### src/rtl/tvc_mem_pkg.sv
// rtl/tvc_mem_pkg.sv - shared types and constants for the download/CPU SDRAM arbiter
package tvc_mem_pkg;

    typedef enum logic [1:0] {
        ST_IDLE    = 2'd0,
        ST_CPU_ACC = 2'd1,
        ST_DN_ACC  = 2'd2
    } arb_state_t;

    localparam logic [7:0]  IDX_ROM = 8'd0;
    localparam logic [7:0]  IDX_CAS = 8'd1;

    localparam logic [23:0] DEF_ROM_BASE = 24'h000000;
    localparam logic [23:0] DEF_CAS_BASE = 24'h100000;
    localparam logic [24:0] DEF_ROM_SIZE = 25'h10000;

endpackage

### src/rtl/dl_byte_buf.sv
// rtl/dl_byte_buf.sv - one-entry download byte buffer with file-index to SDRAM address mapping
module dl_byte_buf
    import tvc_mem_pkg::*;
#(
    parameter logic [23:0] ROM_BASE = DEF_ROM_BASE,
    parameter logic [23:0] CAS_BASE = DEF_CAS_BASE,
    parameter logic [24:0] ROM_SIZE = DEF_ROM_SIZE
) (
    input  logic        clk_sys,
    input  logic        reset,
    input  logic        dn_wr,
    input  logic [24:0] dn_addr,
    input  logic [7:0]  dn_data,
    input  logic [7:0]  dn_idx,
    input  logic        pop,
    output logic        full,
    output logic        pending,
    output logic [23:0] map_addr,
    output logic [7:0]  map_data,
    output logic        overrun
);

    logic [24:0] buf_addr;
    logic [7:0]  buf_data;
    logic [7:0]  buf_idx;
    logic        map_ok;

    always_ff @(posedge clk_sys) begin
        if (reset) begin
            full     <= 1'b0;
            overrun  <= 1'b0;
            buf_addr <= '0;
            buf_data <= '0;
            buf_idx  <= '0;
        end else if (dn_wr && !full) begin
            full     <= 1'b1;
            buf_addr <= dn_addr;
            buf_data <= dn_data;
            buf_idx  <= dn_idx;
        end else begin
            // A strobe while full is lost, even in the cycle the entry drains.
            if (dn_wr)
                overrun <= 1'b1;
            if (pop || (full && !map_ok))
                full <= 1'b0;
        end
    end

    always_comb begin
        map_ok   = 1'b0;
        map_addr = '0;
        if (buf_idx == IDX_ROM && buf_addr < ROM_SIZE) begin
            map_ok   = 1'b1;
            map_addr = ROM_BASE + buf_addr[23:0];
        end else if (buf_idx == IDX_CAS) begin
            map_ok   = 1'b1;
            map_addr = CAS_BASE + buf_addr[23:0];
        end
    end

    assign pending  = full && map_ok;
    assign map_data = buf_data;

endmodule

### src/rtl/dl_mem_arbiter.sv
// rtl/dl_mem_arbiter.sv - round-robin SDRAM arbiter between CPU accesses and file download bytes
module dl_mem_arbiter
    import tvc_mem_pkg::*;
#(
    parameter logic [23:0] ROM_BASE = DEF_ROM_BASE,
    parameter logic [23:0] CAS_BASE = DEF_CAS_BASE,
    parameter logic [24:0] ROM_SIZE = DEF_ROM_SIZE
) (
    input  logic        clk_sys,
    input  logic        reset,
    input  logic        dn_go,
    input  logic        dn_wr,
    input  logic [24:0] dn_addr,
    input  logic [7:0]  dn_data,
    input  logic [7:0]  dn_idx,
    output logic        dn_clkref,
    input  logic        cpu_req,
    input  logic        cpu_we,
    input  logic [23:0] cpu_addr,
    input  logic [7:0]  cpu_din,
    output logic [7:0]  cpu_dout,
    output logic        cpu_ack,
    output logic        mem_req,
    output logic        mem_we,
    output logic [23:0] mem_addr,
    output logic [7:0]  mem_din,
    input  logic [7:0]  mem_dout,
    input  logic        mem_ack,
    output logic        rom_loaded,
    output logic        dn_overrun
);

    arb_state_t  state_q, state_d;
    logic        last_cpu;
    logic        grant_cpu, grant_dn;
    logic        dn_pop, cpu_done;
    logic        buf_full, buf_pending;
    logic [23:0] buf_maddr;
    logic [7:0]  buf_mdata;
    logic        go_q, rom_pend;
    logic [7:0]  last_idx;

    dl_byte_buf #(
        .ROM_BASE (ROM_BASE),
        .CAS_BASE (CAS_BASE),
        .ROM_SIZE (ROM_SIZE)
    ) u_buf (
        .clk_sys  (clk_sys),
        .reset    (reset),
        .dn_wr    (dn_wr),
        .dn_addr  (dn_addr),
        .dn_data  (dn_data),
        .dn_idx   (dn_idx),
        .pop      (dn_pop),
        .full     (buf_full),
        .pending  (buf_pending),
        .map_addr (buf_maddr),
        .map_data (buf_mdata),
        .overrun  (dn_overrun)
    );

    always_ff @(posedge clk_sys) begin
        if (reset) begin
            state_q  <= ST_IDLE;
            last_cpu <= 1'b1;
            mem_we   <= 1'b0;
            mem_addr <= '0;
            mem_din  <= '0;
            cpu_ack  <= 1'b0;
            cpu_dout <= '0;
        end else begin
            state_q <= state_d;
            cpu_ack <= cpu_done;
            if (cpu_done)
                cpu_dout <= mem_dout;
            if (grant_cpu) begin
                mem_we   <= cpu_we;
                mem_addr <= cpu_addr;
                mem_din  <= cpu_din;
                last_cpu <= 1'b1;
            end else if (grant_dn) begin
                mem_we   <= 1'b1;
                mem_addr <= buf_maddr;
                mem_din  <= buf_mdata;
                last_cpu <= 1'b0;
            end
        end
    end

    // cpu_ack cycle is a dead cycle: the CPU is still dropping its request.
    always_comb begin
        state_d   = state_q;
        grant_cpu = 1'b0;
        grant_dn  = 1'b0;
        case (state_q)
            ST_IDLE: begin
                if (!cpu_ack) begin
                    if (cpu_req && buf_pending) begin
                        grant_dn  = last_cpu;
                        grant_cpu = !last_cpu;
                    end else begin
                        grant_cpu = cpu_req;
                        grant_dn  = buf_pending;
                    end
                end
                if (grant_cpu)
                    state_d = ST_CPU_ACC;
                else if (grant_dn)
                    state_d = ST_DN_ACC;
            end
            ST_CPU_ACC, ST_DN_ACC: begin
                if (mem_ack)
                    state_d = ST_IDLE;
            end
            default: state_d = ST_IDLE;
        endcase
    end

    always_comb begin
        mem_req   = (state_q != ST_IDLE);
        dn_pop    = (state_q == ST_DN_ACC) && mem_ack;
        cpu_done  = (state_q == ST_CPU_ACC) && mem_ack;
        dn_clkref = !buf_full;
    end

    // ROM completion waits for the final byte to be fully written back.
    always_ff @(posedge clk_sys) begin
        if (reset) begin
            go_q       <= 1'b0;
            last_idx   <= '0;
            rom_pend   <= 1'b0;
            rom_loaded <= 1'b0;
        end else begin
            go_q <= dn_go;
            if (dn_go)
                last_idx <= dn_idx;
            if (go_q && !dn_go && last_idx == IDX_ROM) begin
                rom_pend <= 1'b1;
            end else if (rom_pend && !buf_full && state_q != ST_DN_ACC) begin
                rom_pend   <= 1'b0;
                rom_loaded <= 1'b1;
            end
        end
    end

endmodule

### config.mk
export PLATFORM = asap7
export DESIGN_NAME = dl_mem_arbiter
export DESIGN_NICKNAME = d
export VERILOG_FILES = /design/src/rtl/tvc_mem_pkg.sv /design/src/rtl/dl_byte_buf.sv /design/src/rtl/dl_mem_arbiter.sv
export SDC_FILE = /design/constraint.sdc
export NUM_CORES = 1
export LEC_CHECK = 0
export ABC_AREA = 1
export CORE_ASPECT_RATIO = 0.9
export CORE_MARGIN = 1
export CORE_UTILIZATION = 55
export CORNER = TC
export DETAILED_ROUTE_END_ITERATION = 10
export DONT_BUFFER_PORTS = 1
export GPL_TIMING_DRIVEN = 0
export HOLD_SLACK_MARGIN = 8.0
export PLACE_DENSITY_LB_ADDON = 0.1
export RECOVER_POWER = 25
export SLEW_MARGIN = 20
export SYNTH_ARGS = -nofsm -noshare
export SYNTH_HDL_FRONTEND = slang
export SYNTH_SLANG_ARGS = --single-unit
### constraint.sdc
# times in ps, capacitances in fF
create_clock -name clk_sys -period 330 [get_ports clk_sys]
set_clock_uncertainty 20 [all_clocks]
set_input_delay 33 -clock clk_sys [delete_from_list [all_inputs] [get_ports clk_sys]]
set_output_delay 33 -clock clk_sys [all_outputs]
set_load 1 [all_outputs]
==> results of run 1 <==
cell type report:
cell class                 instances  area share [%]
multi-input combinational        353            36.5
inverter                          91            3.93
buffer                            36            3.66
sequential                        99            27.8
clock inverter                     3           0.266
timing repair buffer             335            24.3
clock buffer                      12            1.22
tap                               80            2.24
per-stage QoR:
step                instances  area, sq um
floorplan                 579         74.0
global placement          659         76.3
detailed placement        659         76.3
CTS                       829         90.4
global route             1009          104
finish                   1009          104
flip-flops by register name, summed over array words and instances, names as in the netlist:
| signal | count |
|---|---|
| state_q | 2 |
| mem_din | 8 |
| u_buf.full | 1 |
| u_buf.buf_idx | 8 |
| rom_loaded | 1 |
| cpu_dout | 8 |
| mem_we | 1 |
| last_idx | 8 |
| rom_pend | 1 |
| u_buf.map_data | 8 |
| last_cpu | 1 |
| u_buf.buf_addr | 25 |
| mem_addr | 24 |
| go_q | 1 |
| u_buf.overrun | 1 |
| cpu_ack | 1 |
synth_stat cells (2+ instances only):
cell	n	area share (%)
OAI22x1	7	1.4
AND2x2	8	0.95
OA211x2	57	9.0
NAND2x1	102	12
BUFx6f	4	0.79
AND4x1	5	0.69
INVx2	2	0.16
BUFx3	4	0.47
DFFHQNx1	99	39
OA21x2	2	0.28
NOR2x1	19	2.2
OAI21x1	42	6.6
NOR3x1	11	2.4
AND3x1	10	1.2
AOI21x1	52	8.2
AO21x1	5	0.59
BUFx2	26	2.6
INVx1	88	5.2
XOR2x2	2	0.43
NAND2x2	10	2.0
NAND3x1	2	0.43
OR3x1	14	1.7
OR4x1	2	0.28
tightest hold or removal path, cell delays in order:
cell and delay (ps):
BUFx2 15, INVx1 6, BUFx2 17, NOR3x1 12, OAI21x1 13, AOI21x1 9
power groups by stage:
stage          Combinational [uW]  Sequential (uW)  Clock [uW]
4_1_cts                       224              404         191
2_1_floorplan                 156              418           0
3_5_place_dp                  173              420           0
5_1_grt                       280              405         198
6_report                      268              404         191
3_3_place_gp                  172              420           0
worst paths after layout:
kind	end	startpoint	slack [ps]
worst max-delay path	mem_addr[3]	u_buf.buf_idx[4]	-10
worst min-delay path	mem_din[1]	cpu_din[1]	3
worst max register to register	mem_addr[3]	u_buf.buf_idx[4]	-10
worst min register to register	mem_we	mem_we	35
logic make-up after synthesis:
family / share of synthesized area (%)
AND/OR/NAND/NOR: 24.5
XOR/XNOR: 0.434
flip-flops: 39.0
buffers and inverters: 9.80
AO/OA/AOI/OAI: 26.3
routing by layer:
| metal | track usage, % | vias up |
|---|---|---|
| M7 | 0 | - |
| M6 | 0 | 0 |
| M5 | 3.14 | 0 |
| M4 | 5.11 | 92 |
| M3 | 21.8 | 440 |
| M2 | 23.5 | 3310 |
| M1 | - | 2587 |
what timing repair did:
item | in CTS | in global routing
hold endpoints to repair | 97 | 80
pin swaps | 8 | 6
setup endpoints to repair | 36 | 36
setup buffers | 13 | 10
hold buffers | 139 | 169
gates resized for setup | 25 | 7
cloned | 3 | 1
==> results.cfg, run 1 <==
[floorplanning]
rows = 40
io-pin-count = 134
die_y_um = 13.0
die_x_um = 14.2
dieArea_sq_um = 185
coreArea_sq_um = 131
start_util_pct = 56.3

[final_layout]
layout_commonest_cell = BUFx2
drive_gt1_share_pct = 51.3
multiInputGateArea_sq_um = 38.0
regArea_sq_um = 28.9
utilization_pct = 79.3
fill_cells = 587
mostFrequentLayoutCells = BUFx2, NAND2x1, DFFHQNx1
nNetsFinal = 1013
diodes = 0
syn_to_final_growth_pct = 40.7

[logic_synthesis]
ys_dominant_reg_cell = DFFHQNx1
syn_area_sq_um = 73.9
async_flop_share_pct = 0
synth_warnings = 1
netlist_instances = 579
ys_seq_elements = 99
synth_fp_nets = 667
yosysSeqAreaShare_pct = 39.0
avgSynthCellArea_sq_um = 0.128
synthDistinctLibCells = 29

[power_and_ir_drop]
clkPwrFrac_pct = 22.1
finalPower_uw = 863
p_sw_uw = 270
ir_worst_vdd_mv = 3.78
combPwrFrac_pct = 31.1
p_leak_uw = 0.0887
intPower_uw = 593
powerDensity_mw_per_mm2 = 8300
p_seq_share_pct = 46.8
power_switching_share_pct = 31.3

[grt]
grt_pass1_vias = 5453
grt_max_degree = 16
grt-ovfl-total = 0
grt_pass1_wl_um = 2520
track_usage_pct = 10.9

[setup_path]
crit_chain = AND2x2, NAND3x2, INVx2, NAND3x1, NOR2x1, INVx1, AOI21x1, BUFx6f, INVx6, BUFx12f, NAND2x2, AOI21x1
worstSetupStartpointType = register
critPathMaxStageDelay_ps = 64
crit_slowest_cell = DFFHQNx1
end_kind = register
cp_num_cells = 12
required_ps = 362
reg2reg_depth = 12
worst_ep_arrival_time_ps = 372
worst-path-max-fanout = 7
path_class = reg2reg
critPathMostFrequentCell = AOI21x1
path_delay_family = simple AND/OR/NAND/NOR gates
path_buf_inv = 5

[sta]
hold_slack_ps = 2.74
setup_tns_ps = -201
max-slew-margin-rel_pct = 61.6
rsz0062_at_grt = true
fin_crit_sh_pct = 103
setup_viol = 33
worstMarginPinSlew_ps = 123
fin_ws_ps = -9.54
hold_viol_final = 0
drv_slew = 0
fmaxAchievable_mhz = 2950
min_period_ps = 340

[routing]
vias_per_cell = 6.37
ant_nets = 0
remaining_drc_errors = 0
wl_m4_um = 236
first_iter_violations = 123
num_vias = 6429
first_pass_iters = 4
dr_wl_m3_um = 925
drt_wl_total_um = 1880
maxUsedRoutingLayer = M5
wl_per_cell_um = 1.86
drt-m2-wl_um = 655

[placed_design]
gp_congestion = 0.561
numPortBuffers = 0
dp_hpwl_um = 1170
pre_cts_ws_ps = -32.5

[hold_path]
min_delay_path_depth = 6
holdCritPathClass = in2reg

[clock_tree]
path_clk_slew_ps = 27
cts_tree = built
cts_max_level = 3
root_buffer = BUFx4
clockBufferDepth = 2
clkLatencyLatePin_ps = 67
cts_num_sinks = 99
cts_made_buffers = 9

[outcome]
status = finished, violations left
failed_checks = negative setup slack

[job]
drv_cap = 0
(Power assumes the default switching activity.)
==> inputs of run 2 (changes only) <==
--- a/config.mk
+++ b/config.mk
@@ -6,9 +6,9 @@
 export NUM_CORES = 1
 export LEC_CHECK = 0
 export ABC_AREA = 1
-export CORE_ASPECT_RATIO = 0.9
+export CORE_ASPECT_RATIO = 0.75
 export CORE_MARGIN = 1
-export CORE_UTILIZATION = 55
+export CORE_UTILIZATION = 57
 export CORNER = TC
 export DETAILED_ROUTE_END_ITERATION = 10
 export DONT_BUFFER_PORTS = 1
==> run 2 against run 1 <==
Effect of this change: the run still ends with negative setup slack unresolved; total power is 2.3% higher; critical path depth unchanged; largest power group unchanged; register-to-register slack improved by 6 ps; combinational power is essentially flat; critical path type unchanged; worst hold slack improved by 1.4 ps; die area is 2.8% lower; sequential cell count is the same; count of clock-buffer cells in the layout increased by 2.
==> results.cfg, run 2 (synthesis gave the netlist of run 1 again) <==
[floorplanning]
io-pin-count = 134
die_y_um = 11.9
coreArea_sq_um = 128
die_x_um = 15.2
rows = 36
start_util_pct = 58.0
dieArea_sq_um = 180

[placed_design]
gp_congestion = 0.561
dp_hpwl_um = 1200
numPortBuffers = 0
place_area_sq_um = 76.1

[job]
drv_cap = 0

[clock_tree]
clockBufferDepth = 2
clkLatencyLatePin_ps = 68
root_buffer = BUFx4
cts_num_sinks = 99
cts_tree = built
cts_made_buffers = 9
path_clk_slew_ps = 30
cts_max_level = 3

[setup_path]
critPathMaxStageDelay_ps = 68
crit_chain = NAND2x2, NOR2x1, NAND2x1, OAI21x1, NAND3x1, NOR2x1, INVx1, AOI21x1, BUFx6f, BUFx12f, BUFx12f, AOI21x1
end_kind = register
crit_end = mem_addr[13]
crit_slowest_cell = DFFHQNx1
timing.rr.start = u_buf.buf_addr[23]
critPathLaunch = u_buf.buf_addr[23]
required_ps = 363
reg2reg_to = mem_addr[13]
reg2reg_depth = 12
worst-path-max-fanout = 10
worstSetupStartpointType = register
worst_ep_arrival_time_ps = 367
reg2reg_slack_ps = -4
path_class = reg2reg

[final_layout]
fin_area_sq_um = 104
regMostFlops = u_buf.buf_addr
largest_reg_flops = 25
mostFrequentLayoutCells = BUFx2, NAND2x1, DFFHQNx1
nNetsFinal = 1008
drive_gt1_share_pct = 51.0
layout_commonest_cell = BUFx2
diodes = 0
largest_registers = u_buf.buf_addr x25, mem_addr x24
syn_to_final_growth_pct = 40.2
utilization_pct = 81.3

[routing]
first_pass_iters = 4
num_vias = 6542
first_iter_violations = 134
wl_per_cell_um = 1.96
remaining_drc_errors = 0
drt_wl_total_um = 1960
ant_nets = 0
vias_per_cell = 6.56

[sta]
fmaxAchievable_mhz = 2990
max-slew-margin-rel_pct = 60.9
worstMarginPinSlew_ps = 125
setup_viol = 23
hold_viol_final = 0
fin_crit_sh_pct = 101
rsz0062_at_grt = true
drv_slew = 0
fin_ws_ps = -4.00
min_period_ps = 334
setup_tns_ps = -46.8

[power_and_ir_drop]
finalPower_uw = 882
powerDensity_mw_per_mm2 = 8510
p_leak_uw = 0.0888
ir_worst_vdd_mv = 3.03

[grt]
m3_usage_pct = 22.0
track_usage_pct = 11.7
grt-ovfl-total = 0
grtUsagem2_pct = 26.9
grt_pass1_wl_um = 2640
m4_usage_pct = 4.87
top_usage_layer = M2
grt_pass1_vias = 5483
grt_max_degree = 16

[hold_path]
holdCritPathClass = in2reg

[outcome]
failed_checks = negative setup slack
status = finished, violations left
## run 2: power breakdown
| part | switching [uW] | internal (uW) |
|---|---|---|
| clock network | 119 | 91.7 |
| logic | 136 | 131 |
| registers | 16.9 | 387 |
## run 2: worst max-delay path: cells and delay by family (launching register included)
family | cells | cell delay (ps)
buffers and inverters | 4 | 86
AND/OR/NAND/NOR | 5 | 102
flip-flops | 1 | 68
AO/OA/AOI/OAI | 3 | 40
## run 2: how the worst min path moves through the flow
stage	startpoint	end	slack (ps)	depth (start not counted)
finish	cpu_din[4]	mem_din[4]	4	6
global route	cpu_din[7]	mem_din[7]	3	6
CTS	cpu_addr[1]	mem_addr[1]	-36	3
detailed placement	mem_ack	cpu_ack	17	1
global placement	mem_ack	cpu_ack	17	1
floorplan	mem_ack	cpu_ack	16	1
## run 2: metrics by stage
stage | instances | setup WS [ps] | hold slack [ps]
final | 997 | -4.00 | 4.16
after floorplan | 579 | -4.36 | 15.6
after detailed placement | 651 | -31.7 | 16.6
after global routing | 997 | -15.8 | 2.81
after global placement | 651 | -31.0 | 16.8
after CTS | 824 | -4.29 | -35.7
## run 2: layer usage
| metal | vias to the layer above | routed length (um) |
|---|---|---|
| M1 | 2578 | - |
| M7 | - | 0 |
| M2 | 3397 | 691 |
| M4 | 91 | 242 |
| M5 | 0 | 72 |
| M6 | 0 | 0 |
| M3 | 476 | 948 |
## run 2: cell type report
class | count | area, sq um
multi-input cells | 353 | 37.9
flip-flops and latches | 99 | 28.9
repair buffers | 330 | 24.8
fillers | 554 | 23.9
inverters | 91 | 4.08
plain buffers | 36 | 4.01
well taps | 72 | 2.10
clock buffers | 14 | 1.63
clock inverters | 2 | 0.175
## run 2: what timing repair did
action / CTS / global route
endpoints found under the setup margin: 36 / 35
pin swaps: 6 / 8
resized for setup: 30 / 3
hold buffers: 140 / 167
setup buffers: 15 / 6
cloned: 2 / 0
hold endpoints to repair: 97 / 86
==> inputs of run 3 (changes only) <==
--- a/config.mk
+++ b/config.mk
@@ -6,6 +6,7 @@
 export NUM_CORES = 1
 export LEC_CHECK = 0
 export ABC_AREA = 1
+export ABC_CLOCK_PERIOD_IN_PS = 330
 export CORE_ASPECT_RATIO = 0.75
 export CORE_MARGIN = 1
 export CORE_UTILIZATION = 57
@@ -14,6 +15,7 @@
 export DONT_BUFFER_PORTS = 1
 export GPL_TIMING_DRIVEN = 0
 export HOLD_SLACK_MARGIN = 8.0
+export MAX_ROUTING_LAYER = M5
 export PLACE_DENSITY_LB_ADDON = 0.1
 export RECOVER_POWER = 25
 export SLEW_MARGIN = 20
==> run 3 against run 2 <==
Effect of this change: the flow still finishes with violations (negative setup slack); setup slack lost 0.20 ps; count of clock-buffer cells in the layout unchanged; sequential power about the same; die area did not move; utilization unchanged; first-iteration DRC count decreased by 11%; fmax about the same; clock power about the same; non-clock buffer count stayed put; critical path type unchanged; largest cell class unchanged; highest routed layer unchanged.
==> results.cfg, run 3 (synthesis gave the netlist of run 1 again) <==
[clock_tree]
cts_num_sinks = 99
path_clk_slew_ps = 30
root_buffer = BUFx4
clkLatencyLatePin_ps = 68
cts_made_buffers = 9
cts_tree = built
cts_max_level = 3
clockBufferDepth = 2

[setup_path]
worst_ep_arrival_time_ps = 367
crit_slowest_cell = DFFHQNx1
critPathLaunch = u_buf.buf_addr[23]
crit_chain = NAND2x2, NOR2x1, NAND2x1, OAI21x1, NAND3x1, NOR2x1, INVx1, AOI21x1, BUFx6f, INVx6, BUFx6f, NAND2x1, AOI21x1
worst-path-max-fanout = 5
end_kind = register
timing.rr.start = u_buf.buf_addr[23]
reg2reg_slack_ps = -4
worstSetupStartpointType = register
path_class = reg2reg
critPathMaxStageDelay_ps = 68
required_ps = 362

[sta]
setup_viol = 22
max-slew-margin-rel_pct = 59.5
hold_slack_ps = 4.33
fmaxAchievable_mhz = 2990
drv_slew = 0
hold_viol_final = 0
worstMarginPinSlew_ps = 130
fin_ws_ps = -4.20
min_period_ps = 334
setup_tns_ps = -44.7
rsz0062_at_grt = true
fin_crit_sh_pct = 101

[final_layout]
mostFrequentLayoutCells = BUFx2, NAND2x1, DFFHQNx1
largest_registers = u_buf.buf_addr x25, mem_addr x24
nNetsFinal = 1008
syn_to_final_growth_pct = 40.2
regMostFlops = u_buf.buf_addr
largest_reg_flops = 25
drive_gt1_share_pct = 51.0
multiInputGateArea_sq_um = 37.9
diodes = 0
fill_cells = 553
regArea_sq_um = 28.9
fin_area_sq_um = 104
layout_commonest_cell = BUFx2

[placed_design]
numPortBuffers = 0
pre_cts_ws_ps = -31.8
gp_congestion = 0.615
dp_hpwl_um = 1200
place_area_sq_um = 76.1

[power_and_ir_drop]
powerDensity_mw_per_mm2 = 8510
p_leak_uw = 0.0888
ir_worst_vdd_mv = 3.03

[grt]
grt_max_degree = 16
grt_pass1_wl_um = 2640
grt-ovfl-total = 0
grt_pass1_vias = 5485
track_usage_pct = 15.3

[routing]
dr_wl_m3_um = 940
first_iter_violations = 119
vias_per_cell = 6.57
wl_m4_um = 240
num_vias = 6549
drt_wl_total_um = 1950
remaining_drc_errors = 0
ant_nets = 0
wl_per_cell_um = 1.96
first_pass_iters = 4
drt-m2-wl_um = 691

[floorplanning]
io-pin-count = 134
rows = 36
dieArea_sq_um = 180
die_y_um = 11.9
die_x_um = 15.2
start_util_pct = 58.0
coreArea_sq_um = 128

[hold_path]
hold_start = cpu_din[4]
holdCritPathClass = in2reg

[job]
drv_cap = 0

[outcome]
failed_checks = negative setup slack
status = finished, violations left
==> run 3: cell counts in the layout (fill, tap and decap cells not counted) <==
Identical to the previous run, type by type.
==> run 3: worst paths after layout <==
path	end	depth (start not counted)
max	mem_din[1]	13
min	mem_din[4]	6
max reg2reg	mem_din[1]	13
min reg2reg	mem_we	1
==> run 3: area by class of cell <==
cell class,instances,area share [%]
inverters,91,3.94
repair buffers,330,23.9
multi-input cells,353,36.6
clock buffers,14,1.58
well taps,72,2.03
plain buffers,36,3.87
clock inverters,2,0.169
flip-flops and latches,99,27.9
==> run 3: critical path: cells and delay by family, from the launching register on <==
family | cells | cell delay, ps
AND/OR/NAND/NOR | 6 | 112
AO/OA/AOI/OAI | 3 | 39
buffers and inverters | 4 | 76
flip-flops | 1 | 68
==> run 3: power by group <==
| part | leakage, uW | switching, uW | internal, uW |
|---|---|---|---|
| combinational | 0.0640 | 136 | 131 |
| sequential | 0.0225 | 16.9 | 387 |
| clock | 0.00223 | 119 | 91.7 |
| total | 0.0888 | 272 | 610 |
==> run 3: metal layers <==
metal / GRT usage (%) / share of wire [%] / up-vias
M5: 3.73 / 4.1 / 0
M4: 4.56 / 12 / 95
M1: - / - / 2578
M7: - / 0 / -
M6: - / 0 / 0
M3: 22.0 / 48 / 502
M2: 27.1 / 35 / 3374
==> run 3: per-stage QoR <==
| stage | total power, uW | cells | utilization [%] |
|---|---|---|---|
| finish | 882 | 997 | 81.3 |
| global route | 904 | 997 | 81.3 |
| CTS | 843 | 824 | 71.3 |
| detailed placement | 594 | 651 | 59.7 |
| global placement | 592 | 651 | 59.7 |
| floorplan | 574 | 579 | - |
==> run 3: timing repair <==
action                                 in CTS  in global routing
endpoints found under the hold margin      97                 86
setup buffers                              15                  6
pin swaps                                   6                  7
setup endpoints to repair                  36                 35
hold buffers                              140                167
resized for setup                          30                  3
cloned                                      2                  0
